==> src/rtl/mix_controller_if.sv <==
// mix_controller_if: handshake and data between the mix controller and the channel mixer.
//   mix_start_out : controller -> mixer, one-cycle launch pulse (mixer valid_in)
//   shift_out     : controller -> mixer, output scaling shift
//   mix_done_in   : mixer -> controller, completion strobe (mixer valid_out)
//   mixed_in      : mixer -> controller, signed mixed sample
interface mix_controller_if;
    localparam int unsigned SAMPLE_W = 24;
    localparam int unsigned SHIFT_W  = 5;

    logic                       mix_start_out;
    logic [SHIFT_W-1:0]         shift_out;
    logic                       mix_done_in;
    logic signed [SAMPLE_W-1:0] mixed_in;

    modport master (
        output mix_start_out,
        output shift_out,
        input  mix_done_in,
        input  mixed_in
    );

    modport slave (
        input  mix_start_out,
        input  shift_out,
        output mix_done_in,
        output mixed_in
    );
endinterface

==> src/rtl/mix_controller.sv <==
// mix_controller: launches one mixer operation per audio sample, waits for completion,
// registers the result and drives the mixer shift, optionally under automatic gain control.
// Ports:
//   clk_in, rst_n_in     : clock, asynchronous active-low reset
//   sample_valid_in      : one-cycle strobe, new sample ready for mixing
//   agc_en_in            : 1 = AGC owns shift, 0 = shift_manual_in is used
//   shift_manual_in      : manual shift, latched when a sample is accepted with AGC off
//   overrun_clr_in       : clears the sticky overrun/timeout flags
//   mix_bus (master)     : mix_start_out / shift_out to mixer, mix_done_in / mixed_in from mixer
//   audio_out            : last completed mixed sample
//   audio_valid_out      : one-cycle pulse when audio_out updates
//   busy_out             : high whenever the sequencer is not idle
//   overrun_out          : sticky, a sample strobe arrived while busy
//   timeout_out          : sticky, the mixer failed to complete in time
module mix_controller #(
    parameter logic [4:0]  INIT_SHIFT  = 5'd8,
    parameter logic [23:0] CLIP_LIMIT  = 24'h700000,
    parameter logic [23:0] QUIET_LIMIT = 24'h040000,
    parameter int unsigned QUIET_HOLD  = 4800,
    parameter int unsigned TIMEOUT     = 255
) (
    input  logic                clk_in,
    input  logic                rst_n_in,
    input  logic                sample_valid_in,
    input  logic                agc_en_in,
    input  logic [4:0]          shift_manual_in,
    input  logic                overrun_clr_in,
    mix_controller_if.master    mix_bus,
    output logic signed [23:0]  audio_out,
    output logic                audio_valid_out,
    output logic                busy_out,
    output logic                overrun_out,
    output logic                timeout_out
);
    localparam int unsigned SAMPLE_W = 24;
    localparam int unsigned SHIFT_W  = 5;
    localparam int unsigned TO_W     = $clog2(TIMEOUT + 1);
    localparam int unsigned QC_W     = $clog2(QUIET_HOLD + 1);

    localparam logic [SHIFT_W-1:0] SHIFT_MAX = '1;
    localparam logic [SHIFT_W-1:0] SHIFT_MIN = '0;

    localparam logic [1:0] S_IDLE   = 2'd0;
    localparam logic [1:0] S_LAUNCH = 2'd1;
    localparam logic [1:0] S_WAIT   = 2'd2;
    localparam logic [1:0] S_ADJUST = 2'd3;

    logic [1:0]          state_q,       state_d;
    logic [TO_W-1:0]     to_cnt_q,      to_cnt_d;
    logic [QC_W-1:0]     quiet_q,       quiet_d;
    logic [SAMPLE_W-1:0] sample_q,      sample_d;
    logic [SAMPLE_W-1:0] audio_q,       audio_d;
    logic                audio_valid_q, audio_valid_d;
    logic                mix_start_q,   mix_start_d;
    logic [SHIFT_W-1:0]  shift_q,       shift_d;
    logic                busy_q,        busy_d;
    logic                overrun_q,     overrun_d;
    logic                timeout_q,     timeout_d;
    logic [SAMPLE_W-1:0] mag;

    // Magnitude of the captured sample; the most negative value maps to 2^23 (near-clip).
    always_comb begin
        mag = sample_q[SAMPLE_W-1] ? (~sample_q + SAMPLE_W'(1)) : sample_q;
    end

    // Next-state, sticky flags and AGC update.
    always_comb begin
        state_d       = state_q;
        to_cnt_d      = to_cnt_q;
        quiet_d       = quiet_q;
        sample_d      = sample_q;
        audio_d       = audio_q;
        audio_valid_d = 1'b0;
        mix_start_d   = 1'b0;
        shift_d       = shift_q;
        overrun_d     = overrun_q;
        timeout_d     = timeout_q;

        // Clear first so a coincident set below takes priority.
        if (overrun_clr_in) begin
            overrun_d = 1'b0;
            timeout_d = 1'b0;
        end

        // A strobe while busy is dropped and flagged.
        if (sample_valid_in && (state_q != S_IDLE)) begin
            overrun_d = 1'b1;
        end

        if (!agc_en_in) begin
            quiet_d = '0;
        end

        case (state_q)
            S_IDLE: begin
                if (sample_valid_in) begin
                    state_d     = S_LAUNCH;
                    mix_start_d = 1'b1;
                    if (!agc_en_in) begin
                        shift_d = shift_manual_in;
                    end
                end
            end
            S_LAUNCH: begin
                to_cnt_d = '0;
                state_d  = S_WAIT;
            end
            S_WAIT: begin
                if (mix_bus.mix_done_in) begin
                    sample_d = mix_bus.mixed_in;
                    state_d  = S_ADJUST;
                end else if (to_cnt_q == TO_W'(TIMEOUT - 1)) begin
                    timeout_d = 1'b1;
                    state_d   = S_IDLE;
                end else begin
                    to_cnt_d = to_cnt_q + TO_W'(1);
                end
            end
            S_ADJUST: begin
                audio_d       = sample_q;
                audio_valid_d = 1'b1;
                state_d       = S_IDLE;
                // Shift only moves here so the mixer sees a stable value for the whole operation.
                if (agc_en_in) begin
                    if (mag >= CLIP_LIMIT) begin
                        quiet_d = '0;
                        if (shift_q != SHIFT_MAX) begin
                            shift_d = shift_q + SHIFT_W'(1);
                        end
                    end else if (mag < QUIET_LIMIT) begin
                        if (quiet_q == QC_W'(QUIET_HOLD - 1)) begin
                            quiet_d = '0;
                            if (shift_q != SHIFT_MIN) begin
                                shift_d = shift_q - SHIFT_W'(1);
                            end
                        end else begin
                            quiet_d = quiet_q + QC_W'(1);
                        end
                    end else begin
                        quiet_d = '0;
                    end
                end
            end
            default: begin
                state_d = S_IDLE;
            end
        endcase

        busy_d = (state_d != S_IDLE);
    end

    // State and output registers.
    always_ff @(posedge clk_in or negedge rst_n_in) begin
        if (!rst_n_in) begin
            state_q       <= S_IDLE;
            to_cnt_q      <= '0;
            quiet_q       <= '0;
            sample_q      <= '0;
            audio_q       <= '0;
            audio_valid_q <= 1'b0;
            mix_start_q   <= 1'b0;
            shift_q       <= INIT_SHIFT;
            busy_q        <= 1'b0;
            overrun_q     <= 1'b0;
            timeout_q     <= 1'b0;
        end else begin
            state_q       <= state_d;
            to_cnt_q      <= to_cnt_d;
            quiet_q       <= quiet_d;
            sample_q      <= sample_d;
            audio_q       <= audio_d;
            audio_valid_q <= audio_valid_d;
            mix_start_q   <= mix_start_d;
            shift_q       <= shift_d;
            busy_q        <= busy_d;
            overrun_q     <= overrun_d;
            timeout_q     <= timeout_d;
        end
    end

    assign mix_bus.mix_start_out = mix_start_q;
    assign mix_bus.shift_out     = shift_q;
    assign audio_out             = audio_q;
    assign audio_valid_out       = audio_valid_q;
    assign busy_out              = busy_q;
    assign overrun_out           = overrun_q;
    assign timeout_out           = timeout_q;
endmodule

==> src/flat_wrapper.sv <==
// flat-port wrapper written by rule: the top's interface ports become plain ports
module mix_controller_flat 
#(
    parameter logic [4:0]  INIT_SHIFT  = 5'd8,
    parameter logic [23:0] CLIP_LIMIT  = 24'h700000,
    parameter logic [23:0] QUIET_LIMIT = 24'h040000,
    parameter int unsigned QUIET_HOLD  = 4800,
    parameter int unsigned TIMEOUT     = 255
)
  (clk_in, rst_n_in, sample_valid_in, agc_en_in, shift_manual_in, overrun_clr_in, audio_out, audio_valid_out, busy_out, overrun_out, timeout_out, mix_bus_mix_start_out, mix_bus_shift_out, mix_bus_mix_done_in, mix_bus_mixed_in);
  mix_controller_if mix_bus_i ();
  input  logic clk_in;
  input  logic rst_n_in;
  input  logic sample_valid_in;
  input  logic agc_en_in;
  input  logic [4:0] shift_manual_in;
  input  logic overrun_clr_in;
  output logic signed [23:0] audio_out;
  output logic audio_valid_out;
  output logic busy_out;
  output logic overrun_out;
  output logic timeout_out;
  output wire logic [$bits(mix_bus_i.mix_start_out)-1:0] mix_bus_mix_start_out;
  output wire logic [$bits(mix_bus_i.shift_out)-1:0] mix_bus_shift_out;
  input wire logic [$bits(mix_bus_i.mix_done_in)-1:0] mix_bus_mix_done_in;
  input wire logic [$bits(mix_bus_i.mixed_in)-1:0] mix_bus_mixed_in;
  assign mix_bus_mix_start_out = mix_bus_i.mix_start_out;
  assign mix_bus_shift_out = mix_bus_i.shift_out;
  assign mix_bus_i.mix_done_in = mix_bus_mix_done_in;
  assign mix_bus_i.mixed_in = mix_bus_mixed_in;
  mix_controller #(.INIT_SHIFT(INIT_SHIFT), .CLIP_LIMIT(CLIP_LIMIT), .QUIET_LIMIT(QUIET_LIMIT), .QUIET_HOLD(QUIET_HOLD), .TIMEOUT(TIMEOUT)) u_core (.clk_in(clk_in), .rst_n_in(rst_n_in), .sample_valid_in(sample_valid_in), .agc_en_in(agc_en_in), .shift_manual_in(shift_manual_in), .overrun_clr_in(overrun_clr_in), .mix_bus(mix_bus_i), .audio_out(audio_out), .audio_valid_out(audio_valid_out), .busy_out(busy_out), .overrun_out(overrun_out), .timeout_out(timeout_out));
endmodule
==> config.mk <==
export PLATFORM = asap7
export DESIGN_NAME = mix_controller_flat
export DESIGN_NICKNAME = d
export VERILOG_FILES = /design/src/rtl/mix_controller_if.sv /design/src/rtl/mix_controller.sv /design/src/flat_wrapper.sv
export SDC_FILE = /design/constraint.sdc
export NUM_CORES = 1
export LEC_CHECK = 0
export BUFFER_PORTS_ARGS = -buffer_cell BUFx4_ASAP7_75t_R
export CAP_MARGIN = 20
export CORE_UTILIZATION = 60
export CORNER = WC
export DETAILED_ROUTE_END_ITERATION = 8
export GPL_TIMING_DRIVEN = 0
export PLACE_DENSITY = 0.84
export SLEW_MARGIN = 10
export SYNTH_ARGS = -nofsm -noshare
export SYNTH_HDL_FRONTEND = slang
export SYNTH_SLANG_ARGS = --single-unit
==> constraint.sdc <==
# times in ps, capacitances in fF
create_clock -name clk_in -period 1300 [get_ports clk_in]
set_clock_uncertainty 10 [all_clocks]
set_input_delay 260 -clock clk_in [delete_from_list [all_inputs] [get_ports clk_in]]
set_output_delay 260 -clock clk_in [all_outputs]
set_load 3 [all_outputs]
==> qor.yml, run 1 <==
sta:
  timing.final.crit_share_pct: 52.5
  maxSlewViolCount: 0
  max_freq_mhz: 1470
  hold_ws_ps: 70.5
  worst_pin_slew_ps: 104
  finalSetupViolCount: 0
  setup_ws_ps: 618
  hold_viol: 0
  layout_min_cycle_time_ps: 682
  rsz0062_at_grt: "false"
  relSlewSlack_pct: 67.4
  tns_ps: 0
setup_path:
  cp_max_fo: 4
  crit_type: "reg2reg"
  crit_chain: "AND4x1 > AND5x1 > AND5x1 > OR2x2 > INVx1 > FAx1 > INVx1 > FAx1 > XOR2x2 > AND3x1 > AOI21x1 > OAI21x1"
  endpoint_kind: "flop"
  rr_worst_depth: 12
  crit_buf_inv: 2
  path_delay_family: "simple AND/OR/NAND/NOR gates"
  crit_end: "u_core.mix_bus.shift_out[3]$_DFFE_PN1P_"
  startpoint_type: "flop"
  setup.worst_path.start: "u_core.sample_q[10]$_DFFE_PN0P_"
  critPathMaxStageDelay_ps: 119
  reg2reg_to: "u_core.mix_bus.shift_out[3]$_DFFE_PN1P_"
  cp.depth: 12
  reg2reg_slack_ps: 618
  crit_required_ps: 1361
  r2r-start: "u_core.sample_q[10]$_DFFE_PN0P_"
  slowest_stage: "DFFASRHQNx1"
  arrival_ps: 744
final_layout:
  fin_area_um2: 76.9
  area_delta_synth_final_pct: 24.3
  antenna_cells: 0
  post-route-util_pct: 76.3
  layout-drive-gt1-share_pct: 29.1
  fin_nets: 637
  stdcell_count: 678
global_route:
  grt_use_m2_pct: 22.2
  use_m4_pct: 3.25
  grt_overflow_total: 0
  grt_pass1_wl_um: 1920
  grt_max_degree: 82
  grt_pass1_vias: 4247
  busiest_layer: "M2"
  grtUsageTotal_pct: 9.87
  m3_usage_pct: 19.8
detailed_routing:
  via_count: 4408
  drc_errors: 0
  drtAntennaViolNets: 0
  wl_m4_um: 127
  wl_m3_um: 561
  vias_per_cell: 6.50
  drt_iter0_markers: 62
  wl_m2_um: 415
  first_pass_iters: 3
  wl_um: 1150
  wl_per_cell_um: 1.69
placed_design:
  place.gp.congestion: 0.549
  preCtsSetupSlack_ps: 628
  io_buffers: 68
  placed_area_um2: 74.5
  hpwl_um: 860
  dp_cells: 661
synthesis:
  yosys-top-cells-count: "DFFASRHQNx1 (81), INVx1 (65), AO21x1 (49)"
  yosys.area.top_type_share_pct: 49.6
  synthSimpleGateAreaFrac_pct: 22.9
  ys_ff_latch: 81
  synth-compound-area-share_pct: 17.8
  synthAdderAreaFrac_pct: 0.660
  synth_comb_area_leader: "simple AND/OR/NAND/NOR gates"
  synth_top_area_cell: "DFFASRHQNx1"
  ys_types: 31
  netlist_area_um2: 61.9
  synth-xor-area-share_pct: 1.55
  async_reset_ff_share_pct: 100
  ys.flop_type: "DFFASRHQNx1"
  ys_warn_count: 1
  synthCells: 439
  yosysMostFrequentCell: "DFFASRHQNx1"
  yosysSeqAreaShare_pct: 49.6
  postSynthAreaPerCell_um2: 0.141
  synth_area_leaders: "DFFASRHQNx1 (50%), AO21x1 (6.9%), OA21x2 (5.1%), NOR2x1 (5.1%), INVx1 (4.6%)"
clock_network:
  cts_htree_levels: 3
  post_cts_resized: 0
  cts_tree: "built"
  postCtsHoldBufs: 0
  clock-sinks: 81
  path_clk_slew_ps: 58
  clock-root-buffer: "BUFx2"
  insertion_delay_ps: 99
  post-cts-setup-buffer-count: 0
  cts_buffer_depth: 2
  numCtsBuffers: 9
floorplanning:
  coreArea_um2: 101
  row_count: 37
  start_util_pct: 61.4
  die_h_um: 12.2
  die_w_um: 12.2
  die-area_um2: 148
  io-pin-count: 69
power_and_ir_drop:
  power_density_nw_per_um2: 3780
  ir_drop_mv: 1.73
  p_leak_nw: 733
  p_total_mw: 0.291
outcome:
  status: "finished clean"
flow_run:
  drv_cap: 0
min_path:
  min_path_type: "reg2reg"
-- how the worst min path moves through the flow --
stage,startpoint,endpoint,slack [ps],cells after the start
5_1_grt,u_core.timeout_out$_DFF_PN0_,u_core.timeout_out$_DFF_PN0_,75,1
4_1_cts,u_core.overrun_out$_DFFE_PN0P_,u_core.overrun_out$_DFFE_PN0P_,72,1
3_5_place_dp,u_core.timeout_out$_DFF_PN0_,u_core.timeout_out$_DFF_PN0_,73,1
3_3_place_gp,u_core.timeout_out$_DFF_PN0_,u_core.timeout_out$_DFF_PN0_,71,1
2_1_floorplan,u_core.overrun_out$_DFFE_PN0P_,u_core.overrun_out$_DFFE_PN0P_,69,1
6_report,u_core.timeout_out$_DFF_PN0_,u_core.timeout_out$_DFF_PN0_,70,1
-- sequential cells by signal, summed over array words and instances, names as in the netlist --
signal                        flops
u_core.sample_q                  24
u_core.busy_out                   1
u_core.to_cnt_q                   8
u_core.quiet_q                   13
u_core.timeout_out                1
u_core.audio_valid_out            1
u_core.audio_out                 24
u_core.mix_bus.shift_out          5
u_core.mix_bus.mix_start_out      1
u_core.state_q                    2
u_core.overrun_out                1
-- layout by cell type (no fill, tap or decap), drive strengths merged --
cell type and instances:
AO32 4, AND3 19, FA 2, AO22 3, OA211 2, NOR2 36, OA21 31, OR4 8
DFFASRHQN 81, AOI211 2, OR5 2, AND5 6, XNOR2 2, TIEHI 81, INV 65, BUF 106
AND4 11, AND2 13, NAND2 31, AO21 49, OR2 15, AOI21 5, OAI21 10, AO211 1
XOR2 4, AO221 1, OR3 14
-- report_power, final --
group	leakage, nW	switching (mW)	internal [mW]
Clock	31.1	0.0188	0.0191
Sequential	186	0.0201	0.0856
Combinational	516	0.0715	0.0751
Total	733	0.110	0.180
-- cells by family after synthesis --
kind of cell | Yosys count
AOI/OAI and AO/OA | 108
xor gates and xnor gates | 6
DFF | 81
adders and majority gates | 2
buffers and inverters | 86
other | 1
and+or+nand+nor | 155
-- area by class of cell --
| type | count | area (um2) |
|---|---|---|
| inverters | 65 | 2.84 |
| clock buffers | 15 | 1.79 |
| repair buffers | 70 | 7.58 |
| well taps | 74 | 2.16 |
| flip-flops and latches | 81 | 30.7 |
| multi-input cells | 271 | 26.6 |
| plain buffers | 21 | 1.72 |
| tie cells | 81 | 3.54 |
| fillers | 499 | 24.0 |
-- metal layers --
| layer | share of wire, % | up-vias |
|---|---|---|
| M1 | - | 1690 |
| M2 | 36 | 2374 |
| M3 | 49 | 300 |
| M4 | 11 | 44 |
| M5 | 3.8 | 0 |
| M6 | 0 | 0 |
| M7 | 0 | - |
No activity file was read; power rests on OpenSTA's default activity.
==> run 2, diff against run 1 <==
Settings changed: CORE_UTILIZATION 60 to 52, PLACE_DENSITY 0.84 to 0.78.
Clock period 1300 ps to 585 ps, I/O delays scaled along.
==> run 2 against run 1 <==
  * The flow now finishes with violations (negative setup slack)
  * Utilization fell by 8.0 points
  * Sequential power rose by 120%
  * Die area rose by 13%
  * Wire length rose by 10%
  * Critical endpoint is now u_core.mix_bus.shift_out[4]$_DFFE_PN0P_
==> qor.yml, run 2 (synthesized netlist as in run 1, its figures left out) <==
placed_design:
  place.gp.congestion: 0.523  # -4.7%
  io_buffers: 68  # unchanged
  hpwl_um: 894  # +4.0%
setup_path:
  startpoint_type: "flop"
  crit_required_ps: 639  # -723 ps
  cp_max_fo: 3  # -1
  rr_worst_depth: 12  # unchanged
  crit_type: "reg2reg"
  endpoint_kind: "flop"
  arrival_ps: 648  # -95 ps
final_layout:
  n_fill_cell: 595  # +19%
  layout-drive-gt1-share_pct: 33.8  # +4.6 points
  final_cell_mix: "DFFASRHQNx1 (81), TIEHIx1 (81), BUFx4 (77)"
  fin_nets: 671  # +5.3%
  area_delta_synth_final_pct: 29.3
  antenna_cells: 0  # unchanged
detailed_routing:
  wl_per_cell_um: 1.77  # +4.4%
  drtAntennaViolNets: 0  # unchanged
  first_pass_iters: 4  # +1
  via_count: 4697  # +6.6%
  drt_iter0_markers: 117  # +89%
  wl_um: 1270  # +10%
  vias_per_cell: 6.55  # +0.76%
  drc_errors: 0  # unchanged
sta:
  tns_ps: -13.3  # -13.3 ps
  timing.final.crit_share_pct: 102  # +49 points
  worst_pin_slew_ps: 96.8  # -7.58 ps
  hold_ws_ps: 23.1  # -47.4 ps
  setup_ws_ps: -9.63  # -628 ps
  maxSlewViolCount: 0  # unchanged
  relSlewSlack_pct: 69.7  # +2.4 points
  hold_viol: 0  # unchanged
  layout_min_cycle_time_ps: 595  # -87.4 ps
  rsz0062_at_grt: "true"
  finalSetupViolCount: 2  # +2
  max_freq_mhz: 1680  # +15%
flow_run:
  drv_cap: 0  # unchanged
global_route:
  grt_pass1_vias: 4483  # +5.6%
  grtUsageTotal_pct: 9.48  # -0.39 points
  grt_pass1_wl_um: 2070  # +7.3%
  grt_max_degree: 82  # unchanged
  grt_overflow_total: 0  # unchanged
clock_network:
  numCtsBuffers: 9  # unchanged
  insertion_delay_ps: 91  # -8 ps
  path_clk_slew_ps: 36  # -22 ps
  clock-sinks: 81  # unchanged
  postCtsHoldBufs: 0  # unchanged
  clock-root-buffer: "BUFx4"
  cts_tree: "built"
  cts_htree_levels: 3  # unchanged
  cts_buffer_depth: 2  # unchanged
power_and_ir_drop:
  power_density_nw_per_um2: 8320  # +120%
  p_leak_nw: 787  # +7.3%
  ir_drop_mv: 4.35  # +150%
floorplanning:
  coreArea_um2: 117  # +16%
  start_util_pct: 52.8  # -8.6 points
  io-pin-count: 69  # unchanged
  die_w_um: 12.9  # +6.2%
  row_count: 40  # +8.1%
  die_h_um: 12.9  # +6.2%
  die-area_um2: 167  # +13%
outcome:
  status: "finished with violations"
  violations: "negative setup slack"
min_path:
  min_path_type: "in2async"
run 2: changes by cell type in the layout (fill, tap and decap cells not counted), moves of 2 or more:
cell    delta
BUFx6f     +2
BUFx2     +21
INVx3      +2
AND5x2     +2
INVx1      -2
BUFx3      +3
BUFx4      +9
AND5x1     -2
BUFx8      -3
INVx2      +2
run 2: timing repair:
| action | 4_1_cts | 5_1_grt |
|---|---|---|
| hold endpoints to repair | 0 | 0 |
| resized for setup | 5 | 5 |
| endpoints found under the setup margin | 17 | 17 |
| setup buffers | 27 | 7 |
| pin swaps | 10 | 2 |
run 2: per-stage QoR:
stage                     util [%]  setup WS, ps  cell area (um2)  cells  total power [mW]
after global routing          68.3         -20.2             80.0    717             0.690
after detailed placement      63.9         -59.0             74.9    667             0.565
final                         68.3         -9.63             80.0    717             0.666
after global placement        63.9         -53.4             74.9    667             0.560
after CTS                     67.1        -0.944             78.6    708             0.660
after floorplan                  -         -25.8             65.6    519             0.483
run 2: layer usage:
layer  global-route usage, %  up-vias  wire (um)
M1                         -     1757          -
M2                      21.7     2587        439
M3                      19.1      301        649
M4                      3.10       52        135
M5                      2.71        0         44
M6                         0        0          0
M7                         0        -          0
run 2: path summary, 6_finish.rpt:
| path | start | to | slack [ps] |
|---|---|---|---|
| max in group asynchronous | rst_n_in | u_core.audio_out[5]$_DFFE_PN0P_ | 438 |
| min in group clk_in | overrun_clr_in | u_core.overrun_out$_DFFE_PN0P_ | 30 |
| worst min register to register | u_core.overrun_out$_DFFE_PN0P_ | u_core.overrun_out$_DFFE_PN0P_ | 71 |
| worst max-delay path | u_core.sample_q[11]$_DFFE_PN0P_ | u_core.mix_bus.shift_out[4]$_DFFE_PN0P_ | -10 |
| worst min-delay path | rst_n_in | u_core.mix_bus.shift_out[2]$_DFFE_PN0P_ | 23 |
| worst max register to register | u_core.sample_q[11]$_DFFE_PN0P_ | u_core.mix_bus.shift_out[4]$_DFFE_PN0P_ | -10 |
run 2: critical path, stage by stage (launching register included):
cell and delay [ps]:
DFFASRHQNx1 100, AND4x1 56, AND5x2 54, AND5x2 52, OR2x2 36, INVx2 15, FAx1 45, OR3x1 39
INVx1 11, AO32x1 44, XNOR2x2 43, OA21x2 30, OA21x2 29
run 2: power by group:
group	leakage, nW	switching, mW	internal, mW
clock network	26.4	0.0413	0.0353
registers	186	0.0369	0.191
logic	574	0.177	0.184
run 2: final cells by class:
type / count / area, um2 / area share [%]
plain buffers: 21 / 1.88 / 2.35
multi-input cells: 271 / 27.1 / 33.8
well taps: 80 / 2.33 / 2.91
inverters: 65 / 2.87 / 3.59
clock buffers: 12 / 1.40 / 1.75
flip-flops and latches: 81 / 30.7 / 38.4
tie cells: 81 / 3.54 / 4.43
repair buffers: 104 / 10.1 / 12.6
clock inverters: 2 / 0.146 / 0.182
==> run 3, diff against run 2 <==
Settings changed: ABC_AREA from default to 1, CORE_UTILIZATION 52 to 58, PLACE_DENSITY 0.78 to 0.82.
Clock period 585 ps to 590 ps, I/O delays scaled along.
==> run 3 against run 2 <==
  * The run still ends with negative setup slack unresolved
  * Synthesized cell count up 7.7%
  * Sequential power is 7% lower
  * Sequential share of layout area shrank 1.7 points
  * Combinational power grew 13%
  * Via count down 0.13%
  * Critical path depth is 3 higher
  * Area after synthesis is 6.1% higher
  * Wire length fell by 1.8%
  * Largest cell class unchanged
  * Highest routed layer unchanged
==> qor.yml, run 3 <==
clock_network:
  numCtsBuffers: 9  # unchanged
  cts_buffer_depth: 2  # unchanged
  cts_htree_levels: 3  # unchanged
  cts_tree: "built"
  clock-sinks: 81  # unchanged
  clock-root-buffer: "BUFx2"
  path_clk_slew_ps: 60  # +24 ps
  insertion_delay_ps: 100  # +9 ps
detailed_routing:
  wl_m2_um: 456  # +3.9%
  top_layer_used: "M5"
  via_count: 4691  # -0.13%
  drtAntennaViolNets: 0  # unchanged
  wl_m4_um: 122  # -9.6%
  wl_per_cell_um: 1.65  # -6.6%
  drc_errors: 0  # unchanged
  drt_iter0_markers: 69  # -41%
  vias_per_cell: 6.22  # -5.0%
  wl_m3_um: 621  # -4.3%
  wl_um: 1250  # -1.8%
  first_pass_iters: 4  # unchanged
placed_design:
  placed_area_um2: 78.3  # +4.5%
  io_buffers: 67  # -1.5%
  preCtsSetupSlack_ps: -148  # -88.6 ps
  hpwl_um: 894  # about the same
  dp_cells: 698  # +4.6%
  place.gp.congestion: 0.545  # +4.1%
setup_path:
  cpMostUsedCell: "OAI21x1"
  startpoint_type: "flop"
  cp.depth: 15  # +3
  cp_max_fo: 4  # +1
  critPathMaxStageDelay_ps: 126  # +26 ps
  arrival_ps: 713  # +65 ps
  crit_chain: "NAND3x1 > NOR2x1 > NAND2x2 > OAI21x1 > XOR2x2 > NAND2x1 > OAI21x1 > INVx4 > FAx1 > INVx1 > FAx1 > XNOR2x2 > NAND2x1 > AOI22x1 > OAI21x1"
  rr_worst_depth: 15  # +3
  crit_buf_inv: 2  # unchanged
  crit_required_ps: 650  # +11 ps
  endpoint_kind: "flop"
  crit_type: "reg2reg"
  slowest_stage: "DFFASRHQNx1"
  path_delay_family: "simple AND/OR/NAND/NOR gates"
power_and_ir_drop:
  seq_power_share_pct: 30.6  # -3.6 points
  clkPwrFrac_pct: 10.4  # -1.1 points
  p_sw_mw: 0.296  # +16%
  p_sw_share_pct: 42.7  # +4.4 points
  p_leak_nw: 829  # +5.4%
  cellInternalPower_mw: 0.396  # -3.5%
  power_density_nw_per_um2: 8280  # -0.55%
  ir_drop_mv: 4.94  # +13%
  p_total_mw: 0.693  # +4.0%
  p_comb_share_pct: 58.9  # +4.6 points
sta:
  finalSetupViolCount: 5  # +3
  hold_viol: 0  # unchanged
  worst_pin_slew_ps: 139  # +42.4 ps
  relSlewSlack_pct: 56.5  # -13 points
  timing.final.crit_share_pct: 111  # +9.1 points
  maxSlewViolCount: 0  # unchanged
  max_freq_mhz: 1530  # -9.0%
  rsz0062_at_grt: "true"
  setup_ws_ps: -63.6  # -54.0 ps
  layout_min_cycle_time_ps: 654  # +59.0 ps
final_layout:
  final_common_cell: "INVx1"
  final_cell_mix: "INVx1 (83), DFFASRHQNx1 (81), TIEHIx1 (81)"
  antenna_cells: 0  # unchanged
  fin_nets: 709  # +5.7%
  stdcell_count: 754  # +5.2%
  post-route-util_pct: 75.1  # +6.8 points
  layout-drive-gt1-share_pct: 29.0  # -4.8 points
  area_delta_synth_final_pct: 27.5
  fin_area_um2: 83.7  # +4.5%
global_route:
  grt_overflow_total: 0  # unchanged
  grt_max_degree: 82  # unchanged
  grtUsageTotal_pct: 9.59  # +0.11 points
  grt_pass1_vias: 4441  # -0.94%
  grt_pass1_wl_um: 2040  # -1.4%
floorplanning:
  die_h_um: 12.6  # -2.1%
  die-area_um2: 160  # -4.2%
  io-pin-count: 69  # unchanged
  row_count: 39  # -2.5%
  start_util_pct: 58.9  # +6.1 points
  die_w_um: 12.6  # -2.1%
  coreArea_um2: 111  # -4.9%
min_path:
  min_path_type: "in2async"
synthesis:
  yosys-top-cells-count: "INVx1 (83), DFFASRHQNx1 (81), NOR2x1 (68)"
  synth_top_area_cell: "DFFASRHQNx1"
  ys_warn_count: 1  # unchanged
  ys.flop_type: "DFFASRHQNx1"
  synth_area_leaders: "DFFASRHQNx1 (47%), NOR2x1 (9.1%), AO21x1 (8.0%), INVx1 (5.5%), XOR2x2 (4.2%)"
  yosysMostFrequentCell: "INVx1"
  async_reset_ff_share_pct: 100  # unchanged
  yosysSeqAreaShare_pct: 46.8  # -2.8 points
  ys_types: 32  # +3.2%
  netlist_area_um2: 65.6  # +6.1%
  yosys.area.top_type_share_pct: 46.8  # -2.8 points
  synthCells: 473  # +7.7%
  ys_ff_latch: 81  # unchanged
  postSynthAreaPerCell_um2: 0.139  # -1.6%
outcome:
  violations: "negative setup slack"
  status: "finished with violations"
flow_run:
  drv_cap: 0  # unchanged
run 3: final timing paths:
check	from	end	slack, ps
worst max-delay path	u_core.sample_q[4]$_DFFE_PN0P_	u_core.mix_bus.shift_out[3]$_DFFE_PN1P_	-64
worst min-delay path	rst_n_in	u_core.audio_out[0]$_DFFE_PN0P_	24
worst max register to register	u_core.sample_q[4]$_DFFE_PN0P_	u_core.mix_bus.shift_out[3]$_DFFE_PN1P_	-64
worst min register to register	u_core.mix_bus.shift_out[1]$_DFFE_PN0P_	u_core.mix_bus.shift_out[1]$_DFFE_PN0P_	71
max in group asynchronous	rst_n_in	u_core.sample_q[20]$_DFFE_PN0P_	444
min in group clk_in	mix_bus_mixed_in[7]	u_core.sample_q[7]$_DFFE_PN0P_	39
run 3: timing repair:
action                     CTS  global route
hold buffers                 0             1
setup buffers               32             6
gates resized for setup      1             7
pin swaps                   18            11
hold endpoints to repair     0            10
setup endpoints to repair    5            14
run 3: final cells by class:
cell class              count  area, um2
plain buffers              24       1.90
clock buffers              14       1.41
clock inverters             1     0.0729
fillers                   549       27.8
inverters                  87       3.95
multi-input cells         280       29.3
flip-flops and latches     81       30.7
well taps                  78       2.27
tie cells                  81       3.54
repair buffers            108       10.5
run 3: worst reg2reg max path, delay by kind of cell, from the launching register on:
kind                     cells  stage delay, ps
AND/OR/NAND/NOR              5             142
flip-flops                   1             126
XOR/XNOR                     2             124
AO/OA/AOI/OAI                4              97
adder cells (fa/ha/maj)      2              74
buffers and inverters        2              54
run 3: metrics by stage:
stage / hold slack, ps / TNS, ps
2_1_floorplan: 65.2 / -278
3_3_place_gp: 72.0 / -455
3_5_place_dp: 73.1 / -501
4_1_cts: 36.4 / -167
5_1_grt: 12.8 / -379
6_report: 24.1 / -265
run 3: kinds of logic after synthesis:
kind of cell | share of synthesized area (%)
adder cells (fa/ha/maj) | 0.622
buffers and inverters | 8.91
AND/OR/NAND/NOR | 23.3
other | 0.0666
AO/OA/AOI/OAI | 15.4
flip-flops | 46.8
XOR/XNOR | 4.89
run 3: power by group through the flow:
stage               registers, mW  logic (mW)  clock network, mW
floorplan                   0.217       0.284                  0
global placement            0.222       0.352                  0
detailed placement          0.223       0.357                  0
CTS                         0.212       0.397             0.0728
global route                0.215       0.428             0.0769
finish                      0.212       0.408             0.0724
run 3: layer usage:
metal	GRT usage [%]	up-vias
M1	-	1802
M2	22.3	2541
M3	19.1	297
M4	2.27	51
M5	3.52	0
M6	0	0
M7	0	-
